File: config.mk
export PLATFORM = ihp-sg13g2
export DESIGN_NAME = imem_boot_loader_flat
export DESIGN_NICKNAME = d
export VERILOG_FILES = /design/src/rtl/mips_pkg.sv /design/src/rtl/imem_boot_loader_if.sv /design/src/rtl/imem_boot_loader_word_packer.sv /design/src/rtl/imem_boot_loader.sv /design/src/flat_wrapper.sv
export SDC_FILE = /design/constraint.sdc
export NUM_CORES = 1
export LEC_CHECK = 0
export BUFFER_PORTS_ARGS = -buffer_cell sg13g2_buf_2
export CAP_MARGIN = 0
export CORE_ASPECT_RATIO = 0.7
export CORE_MARGIN = 22
export CORE_UTILIZATION = 47
export CTS_BUF_LIST = sg13g2_buf_4 sg13g2_buf_8
export DETAILED_ROUTE_END_ITERATION = 8
export GPL_ROUTABILITY_DRIVEN = 0
export HOLD_SLACK_MARGIN = 0.02
export PLACE_DENSITY = 0.8
export SETUP_SLACK_MARGIN = 0.15
export SYNTH_ARGS = -nofsm -noshare
export SYNTH_HDL_FRONTEND = slang
export SYNTH_SLANG_ARGS = --single-unit
File: constraint.sdc
create_clock -name clk -period 4.5 [get_ports clk]
set_input_delay 1.125 -clock clk [delete_from_list [all_inputs] [get_ports clk]]
set_output_delay 1.125 -clock clk [all_outputs]
set_load 0.05 [all_outputs]
File: src/rtl/mips_pkg.sv
// Shared definitions for the instruction-memory boot loader.
//   loader_state_e  : loader FSM encoding
//   BYTES_PER_WORD  : stream bytes packed into one instruction word
//   WORD_ADDR_SHIFT : word index -> byte address shift
package mips_pkg;
  typedef enum logic [2:0] {
    HDR_HI,
    HDR_LO,
    DATA,
    CKSUM,
    DONE,
    ERR
  } loader_state_e;

  localparam int BYTES_PER_WORD  = 4;
  localparam int WORD_ADDR_SHIFT = 2;
endpackage

File: src/rtl/imem_boot_loader_if.sv
// Boot loader bus: inbound byte stream (valid/ready) plus outbound
// instruction-memory write port.
//   master : host / memory side (drives stream, observes writes)
//   slave  : loader side (accepts stream, drives writes)
interface imem_boot_loader_if #(
  parameter int ADDR_W = 32
);
  logic              in_valid;
  logic [7:0]        in_data;
  logic              in_ready;
  logic              imem_we;
  logic [ADDR_W-1:0] imem_addr;
  logic [31:0]       imem_wdata;

  modport master (
    output in_valid, in_data,
    input  in_ready, imem_we, imem_addr, imem_wdata
  );

  modport slave (
    input  in_valid, in_data,
    output in_ready, imem_we, imem_addr, imem_wdata
  );
endinterface

File: src/rtl/imem_boot_loader_word_packer.sv
// word_packer: big-endian byte-to-word packer.
//   clk, rst   : clock, async active-high reset
//   clr        : synchronous clear (load restart)
//   byte_vld   : byte accepted this cycle
//   byte_in    : accepted byte
//   last_byte  : next accepted byte completes a word
//   word_valid : one-cycle pulse, the cycle after the 4th byte
//   word       : completed word, held until the next one completes
module word_packer
  import mips_pkg::*;
(
  input  logic        clk,
  input  logic        rst,
  input  logic        clr,
  input  logic        byte_vld,
  input  logic [7:0]  byte_in,
  output logic        last_byte,
  output logic        word_valid,
  output logic [31:0] word
);
  logic [1:0]  byte_cnt;
  logic [23:0] sh;

  assign last_byte = (byte_cnt == 2'(BYTES_PER_WORD - 1));

  always_ff @(posedge clk or posedge rst) begin
    if (rst) begin
      byte_cnt   <= '0;
      sh         <= '0;
      word_valid <= 1'b0;
      word       <= '0;
    end else if (clr) begin
      byte_cnt   <= '0;
      sh         <= '0;
      word_valid <= 1'b0;
      word       <= '0;
    end else begin
      word_valid <= byte_vld & last_byte;
      if (byte_vld) begin
        byte_cnt <= byte_cnt + 2'd1;
        sh       <= {sh[15:0], byte_in};
        // Capture the full word separately so imem_wdata stays stable
        // while the next word's bytes shift in.
        if (last_byte) word <= {sh, byte_in};
      end
    end
  end
endmodule

File: src/rtl/imem_boot_loader.sv
// imem_boot_loader: loads a byte-stream program image into instruction
// memory and holds the CPU pipeline in reset until the image is complete.
// Stream: COUNT[15:8], COUNT[7:0], then COUNT big-endian 32-bit words.
// Optional feature macro: BOOT_CHECKSUM_EN (trailing XOR byte over data).
//   clk, rst     : clock, async active-high reset
//   start        : restart a load from DONE or ERR
//   bus (slave)  : in_valid/in_data/in_ready stream, imem_we/addr/wdata writes
//   cpu_rst_hold : high until the image is loaded
//   done, error  : load status levels
module imem_boot_loader
  import mips_pkg::*;
#(
  parameter int DEPTH  = 256,
  parameter int ADDR_W = 32,
  parameter int CNT_W  = 16
) (
  input  logic               clk,
  input  logic               rst,
  input  logic               start,
  imem_boot_loader_if.slave  bus,
  output logic               cpu_rst_hold,
  output logic               done,
  output logic               error
);
  loader_state_e     state, state_nxt;
  logic [CNT_W-1:0]  count;
  logic [CNT_W-1:0]  word_idx;
  logic [CNT_W-1:0]  hdr_count;
  logic [ADDR_W-1:0] addr_q;
  logic              xfer, data_xfer, restart, last_word;
  logic              last_byte, word_valid;
  logic [31:0]       word;
`ifdef BOOT_CHECKSUM_EN
  logic [7:0]        cksum;
`endif

  assign bus.in_ready = ~rst & (state != DONE) & (state != ERR);
  assign xfer         = bus.in_valid & bus.in_ready;
  assign data_xfer    = xfer & (state == DATA);
  assign restart      = start & ((state == DONE) | (state == ERR));
  // Full header value as it will look once the low byte lands.
  assign hdr_count    = {count[CNT_W-1:8], bus.in_data};
  assign last_word    = ((word_idx + CNT_W'(1)) == count);

  word_packer u_packer (
    .clk        (clk),
    .rst        (rst),
    .clr        (restart),
    .byte_vld   (data_xfer),
    .byte_in    (bus.in_data),
    .last_byte  (last_byte),
    .word_valid (word_valid),
    .word       (word)
  );

  always_ff @(posedge clk or posedge rst) begin
    if (rst) state <= HDR_HI;
    else     state <= state_nxt;
  end

  always_comb begin
    state_nxt = state;
    case (state)
      HDR_HI: if (xfer) state_nxt = HDR_LO;
      HDR_LO: begin
        if (xfer) begin
          if (hdr_count == '0)                    state_nxt = DONE;
          else if (hdr_count > CNT_W'(DEPTH))     state_nxt = ERR;
          else                                    state_nxt = DATA;
        end
      end
      DATA: begin
        if (data_xfer && last_byte && last_word)
`ifdef BOOT_CHECKSUM_EN
          state_nxt = CKSUM;
`else
          state_nxt = DONE;
`endif
      end
      CKSUM: begin
`ifdef BOOT_CHECKSUM_EN
        if (xfer) state_nxt = (bus.in_data == cksum) ? DONE : ERR;
`else
        state_nxt = ERR;
`endif
      end
      DONE, ERR: if (start) state_nxt = HDR_HI;
      default:   state_nxt = ERR;
    endcase
  end

  always_ff @(posedge clk or posedge rst) begin
    if (rst) begin
      count    <= '0;
      word_idx <= '0;
      addr_q   <= '0;
`ifdef BOOT_CHECKSUM_EN
      cksum    <= '0;
`endif
    end else if (restart) begin
      count    <= '0;
      word_idx <= '0;
      addr_q   <= '0;
`ifdef BOOT_CHECKSUM_EN
      cksum    <= '0;
`endif
    end else if (xfer) begin
      case (state)
        HDR_HI: count <= CNT_W'(bus.in_data) << 8;
        HDR_LO: count <= hdr_count;
        DATA: begin
`ifdef BOOT_CHECKSUM_EN
          cksum <= cksum ^ bus.in_data;
`endif
          // Address registered alongside the packed word so both appear
          // with the write strobe.
          if (last_byte) begin
            addr_q   <= ADDR_W'(word_idx) << WORD_ADDR_SHIFT;
            word_idx <= word_idx + CNT_W'(1);
          end
        end
        default: ;
      endcase
    end
  end

  assign bus.imem_we    = word_valid;
  assign bus.imem_addr  = addr_q;
  assign bus.imem_wdata = word;

  // The FSM enters DONE together with the final write strobe; release the
  // pipeline only once that write has landed.
  assign done         = (state == DONE) & ~word_valid;
  assign error        = (state == ERR);
  assign cpu_rst_hold = ~done;
endmodule

File: src/flat_wrapper.sv
// flat-port wrapper written by rule: the top's interface ports become plain ports
module imem_boot_loader_flat import mips_pkg::*;
#(
  parameter int DEPTH  = 256,
  parameter int ADDR_W = 32,
  parameter int CNT_W  = 16
)
  (clk, rst, start, cpu_rst_hold, done, error, bus_in_valid, bus_in_data, bus_in_ready, bus_imem_we, bus_imem_addr, bus_imem_wdata);
  imem_boot_loader_if #(.ADDR_W(ADDR_W)) bus_i ();
  input  logic clk;
  input  logic rst;
  input  logic start;
  output logic cpu_rst_hold;
  output logic done;
  output logic error;
  input wire logic [$bits(bus_i.in_valid)-1:0] bus_in_valid;
  input wire logic [$bits(bus_i.in_data)-1:0] bus_in_data;
  output wire logic [$bits(bus_i.in_ready)-1:0] bus_in_ready;
  output wire logic [$bits(bus_i.imem_we)-1:0] bus_imem_we;
  output wire logic [$bits(bus_i.imem_addr)-1:0] bus_imem_addr;
  output wire logic [$bits(bus_i.imem_wdata)-1:0] bus_imem_wdata;
  assign bus_i.in_valid = bus_in_valid;
  assign bus_i.in_data = bus_in_data;
  assign bus_in_ready = bus_i.in_ready;
  assign bus_imem_we = bus_i.imem_we;
  assign bus_imem_addr = bus_i.imem_addr;
  assign bus_imem_wdata = bus_i.imem_wdata;
  imem_boot_loader #(.DEPTH(DEPTH), .ADDR_W(ADDR_W), .CNT_W(CNT_W)) u_core (.clk(clk), .rst(rst), .start(start), .bus(bus_i), .cpu_rst_hold(cpu_rst_hold), .done(done), .error(error));
endmodule
==> impl_metrics.py <==
metrics = {
    "status": {
        "outcome": "complete, but fails checks",
        "violations": "max-fanout violations",
    },
    "timing": {
        "slew_viol_final": 0,
        "finalWorstSetupSlack_ns": 1.78,
        "hold_violations": 0,
        "max_slew_margin": 0.792,
        "fmax_mhz": 368,
        "finalSetupTns_ns": 0,
        "rsz0062_at_grt": "no",
        "period_minus_slack_ns": 2.72,
        "fin_skew_ns": 0.00913,
        "fin_crit_sh": 0.604,
        "setup_viol": 0,
        "drv_fanout": 1,
        "worst_pin_slew_ns": 0.522,
    },
    "grt": {
        "grt_pass1_vias": 4644,
        "gr-usage-all-layers": 0.0714,
        "gr-total-overflow": 0,
        "grt_max_degree": 17,
        "grt_antenna_before_repair": 0,
        "grt_pass1_wl_mm": 30.7,
    },
    "detailed_routing": {
        "avgRoutedWirePerCell_um": 26.8,
        "drtPass1Iterations": 4,
        "viasPerCell": 6.24,
        "ant_nets": 0,
        "wl_mm": 19.4,
        "drc": 0,
        "vias": 4522,
        "drt-initial-drc-count": 285,
    },
    "floorplanning": {
        "rows": 32,
        "die_area_um2": 36400,
        "ios": 81,
        "coreArea_um2": 21100,
        "die_y_um": 166,
        "die_w_um": 219,
        "tap_cells": 0,
        "initial_utilization": 0.477,
    },
    "critical_path": {
        "cp.arrival_ns": 2.81,
        "r2r_slack_ns": 2.44,
        "cp_max_fo": 8,
        "crit_required_ns": 4.59,
        "crit_path_end_kind": "flop",
        "start_kind": "input port",
        "crit_type": "input port to flop",
    },
    "power": {
        "power.density_nw_per_um2": 216,
        "p_leak_nw": 682,
        "power_mw": 2.36,
        "ir_drop_uv": 4830,
    },
    "placement": {
        "dp_slack_ns": 1.56,
        "placed_area_um2": 10500,
        "dpl.cell_count": 706,
        "hpwlAfterDp_mm": 15.3,
        "numPortBuffers": 64,
    },
    "yosys": {
        "syn_inst": 630,
        "yosysMostFrequentCell": "dfrbpq_1",
        "yosysUniqueCellTypes": 35,
        "ys_ff_latch": 110,
        "yosys-top-cells-area": "dfrbpq_1 54%, o21ai_1 7.9%, nand3_1 6.4%",
        "yosysSeqAreaShare": 0.536,
        "yosysWarnings": 1,
        "synth_top_cell_area_share": 0.536,
        "synth_ff_type": "dfrbpq_1",
        "syn-cell-area_um2": 10100,
        "ys_top_cells_by_count": "110 x dfrbpq_1, 87 x o21ai_1, 74 x nand2_1, 71 x nand3_1, 62 x inv_1",
        "synth_top_cell_by_area": "dfrbpq_1",
        "syn_area_per_cell_um2": 16.0,
    },
    "cells_and_area": {
        "nFillCells": 1201,
        "antenna_cells": 0,
        "layout.nets": 737,
        "multiInputGateArea_um2": 3600,
        "design_area_um2": 10900,
        "regArea_um2": 5390,
        "final_cells": 725,
        "area_growth_pct": 8.66,
        "drive_above_1_share": 0.128,
    },
    "clock_tree": {
        "cts_setup_buffers": 0,
        "holdBufCountCts": 0,
        "h-tree-depth": 4,
        "cts-resized-gates": 0,
        "cts_root_buf": "buf_8",
        "cts_tree": "done",
        "cts.sinks": 110,
        "cts.reportedPaths.clkPinSlew_ns": 0.03,
        "clk_path_buf_depth": 2,
        "cts_made_buffers": 17,
        "insertion_delay_ns": 0.23,
    },
    "run": {
        "maxCapViolations": 0,
    },
    "hold_path": {
        "hold_class": "flop to flop",
    },
}
## metrics by stage
stage / hold slack, ns / util
2_1_floorplan: 0.277 / -
3_3_place_gp: 0.275 / 0.499
3_5_place_dp: 0.281 / 0.499
4_1_cts: 0.291 / 0.518
5_1_grt: 0.309 / 0.518
6_report: 0.289 / 0.518
## cell usage in the layout, fill, tap and decap left out
cell	n
xnor2_1	14
dfrbpq_1	110
nand3b_1	5
a21o_1	2
nor3_2	2
nor2_1	24
and3_1	1
or4_2	2
xor2_1	4
nand3_1	71
and2_1	6
tielo	16
buf_2	64
or2_1	2
inv_8	1
a21oi_1	43
inv_2	2
nor4_1	9
a221oi_1	2
nand2_1	74
nand4_1	7
or4_1	1
o21ai_1	87
nand2b_1	15
buf_8	17
nor3_1	2
buf_1	63
a22oi_1	5
or3_1	1
inv_1	64
nor2_2	2
nor2b_1	4
nor4_2	3
## where the power goes
part,internal [mW],switching (mW)
sequential,1.45,0.0561
combinational,0.127,0.229
clock,0.277,0.225
## path summary, 6_finish.rpt
kind / to / from / depth (start not counted)
max: u_core.word_idx[9] / rst / 10
min reg2reg: u_core.bus.imem_addr[12] / u_core.bus.imem_addr[12] / 2
max in group asynchronous: u_core.word_idx[4] / rst / 7
min in group asynchronous: u_core.u_packer.word[6] / rst / 2
max reg2reg: u_core.word_idx[9] / u_core.state[1] / 9
min: u_core.bus.imem_addr[12] / u_core.bus.imem_addr[12] / 2
## sequential cells by signal (all words and copies together), names as in the netlist
name	count
u_core.bus.imem_addr	16
u_core.count	16
u_core.state	3
u_core.u_packer.byte_cnt	2
u_core.u_packer.sh	24
u_core.u_packer.word	32
u_core.u_packer.word_valid	1
u_core.word_idx	16
## cell families (layout without fill, tap and decap cells)
logic type             count (synthesis)  count (layout)  synth area share
XOR/XNOR                              18              18            0.0260
AND/OR/NAND/NOR                      231             231             0.204
AO/OA/AOI/OAI                        139             139             0.128
other                                  1              16          0.000722
flip-flops                           110             110             0.536
buffers and inverters                131             211             0.105
## per-layer routing
metal | vias to the layer above | global-route usage | routed length [um]
Metal5 | - | 0 | 0
Metal4 | 0 | 0.000969 | 677
Metal3 | 117 | 0.111 | 8360
Metal2 | 2064 | 0.182 | 10400
Metal1 | 2341 | - | -
## final cells by class
| type | instances | area share |
|---|---|---|
| Tie cell | 16 | 0.0106 |
| Clock buffer | 17 | 0.0367 |
| Sequential cell | 110 | 0.493 |
| Clock inverter | 2 | 0.000997 |
| Multi-Input combinational cell | 388 | 0.329 |
| Timing Repair Buffer | 127 | 0.0950 |
| Inverter | 65 | 0.0339 |
## worst max-delay path, stage by stage
cell,delay (ns)
buf_2,0.06
nand2b_1,0.12
nor4_2,0.30
nand3_1,0.36
buf_1,0.23
inv_2,0.06
buf_1,0.14
buf_1,0.18
nand2_1,0.10
o21ai_1,0.11
Power figures use the tool's default switching activity.
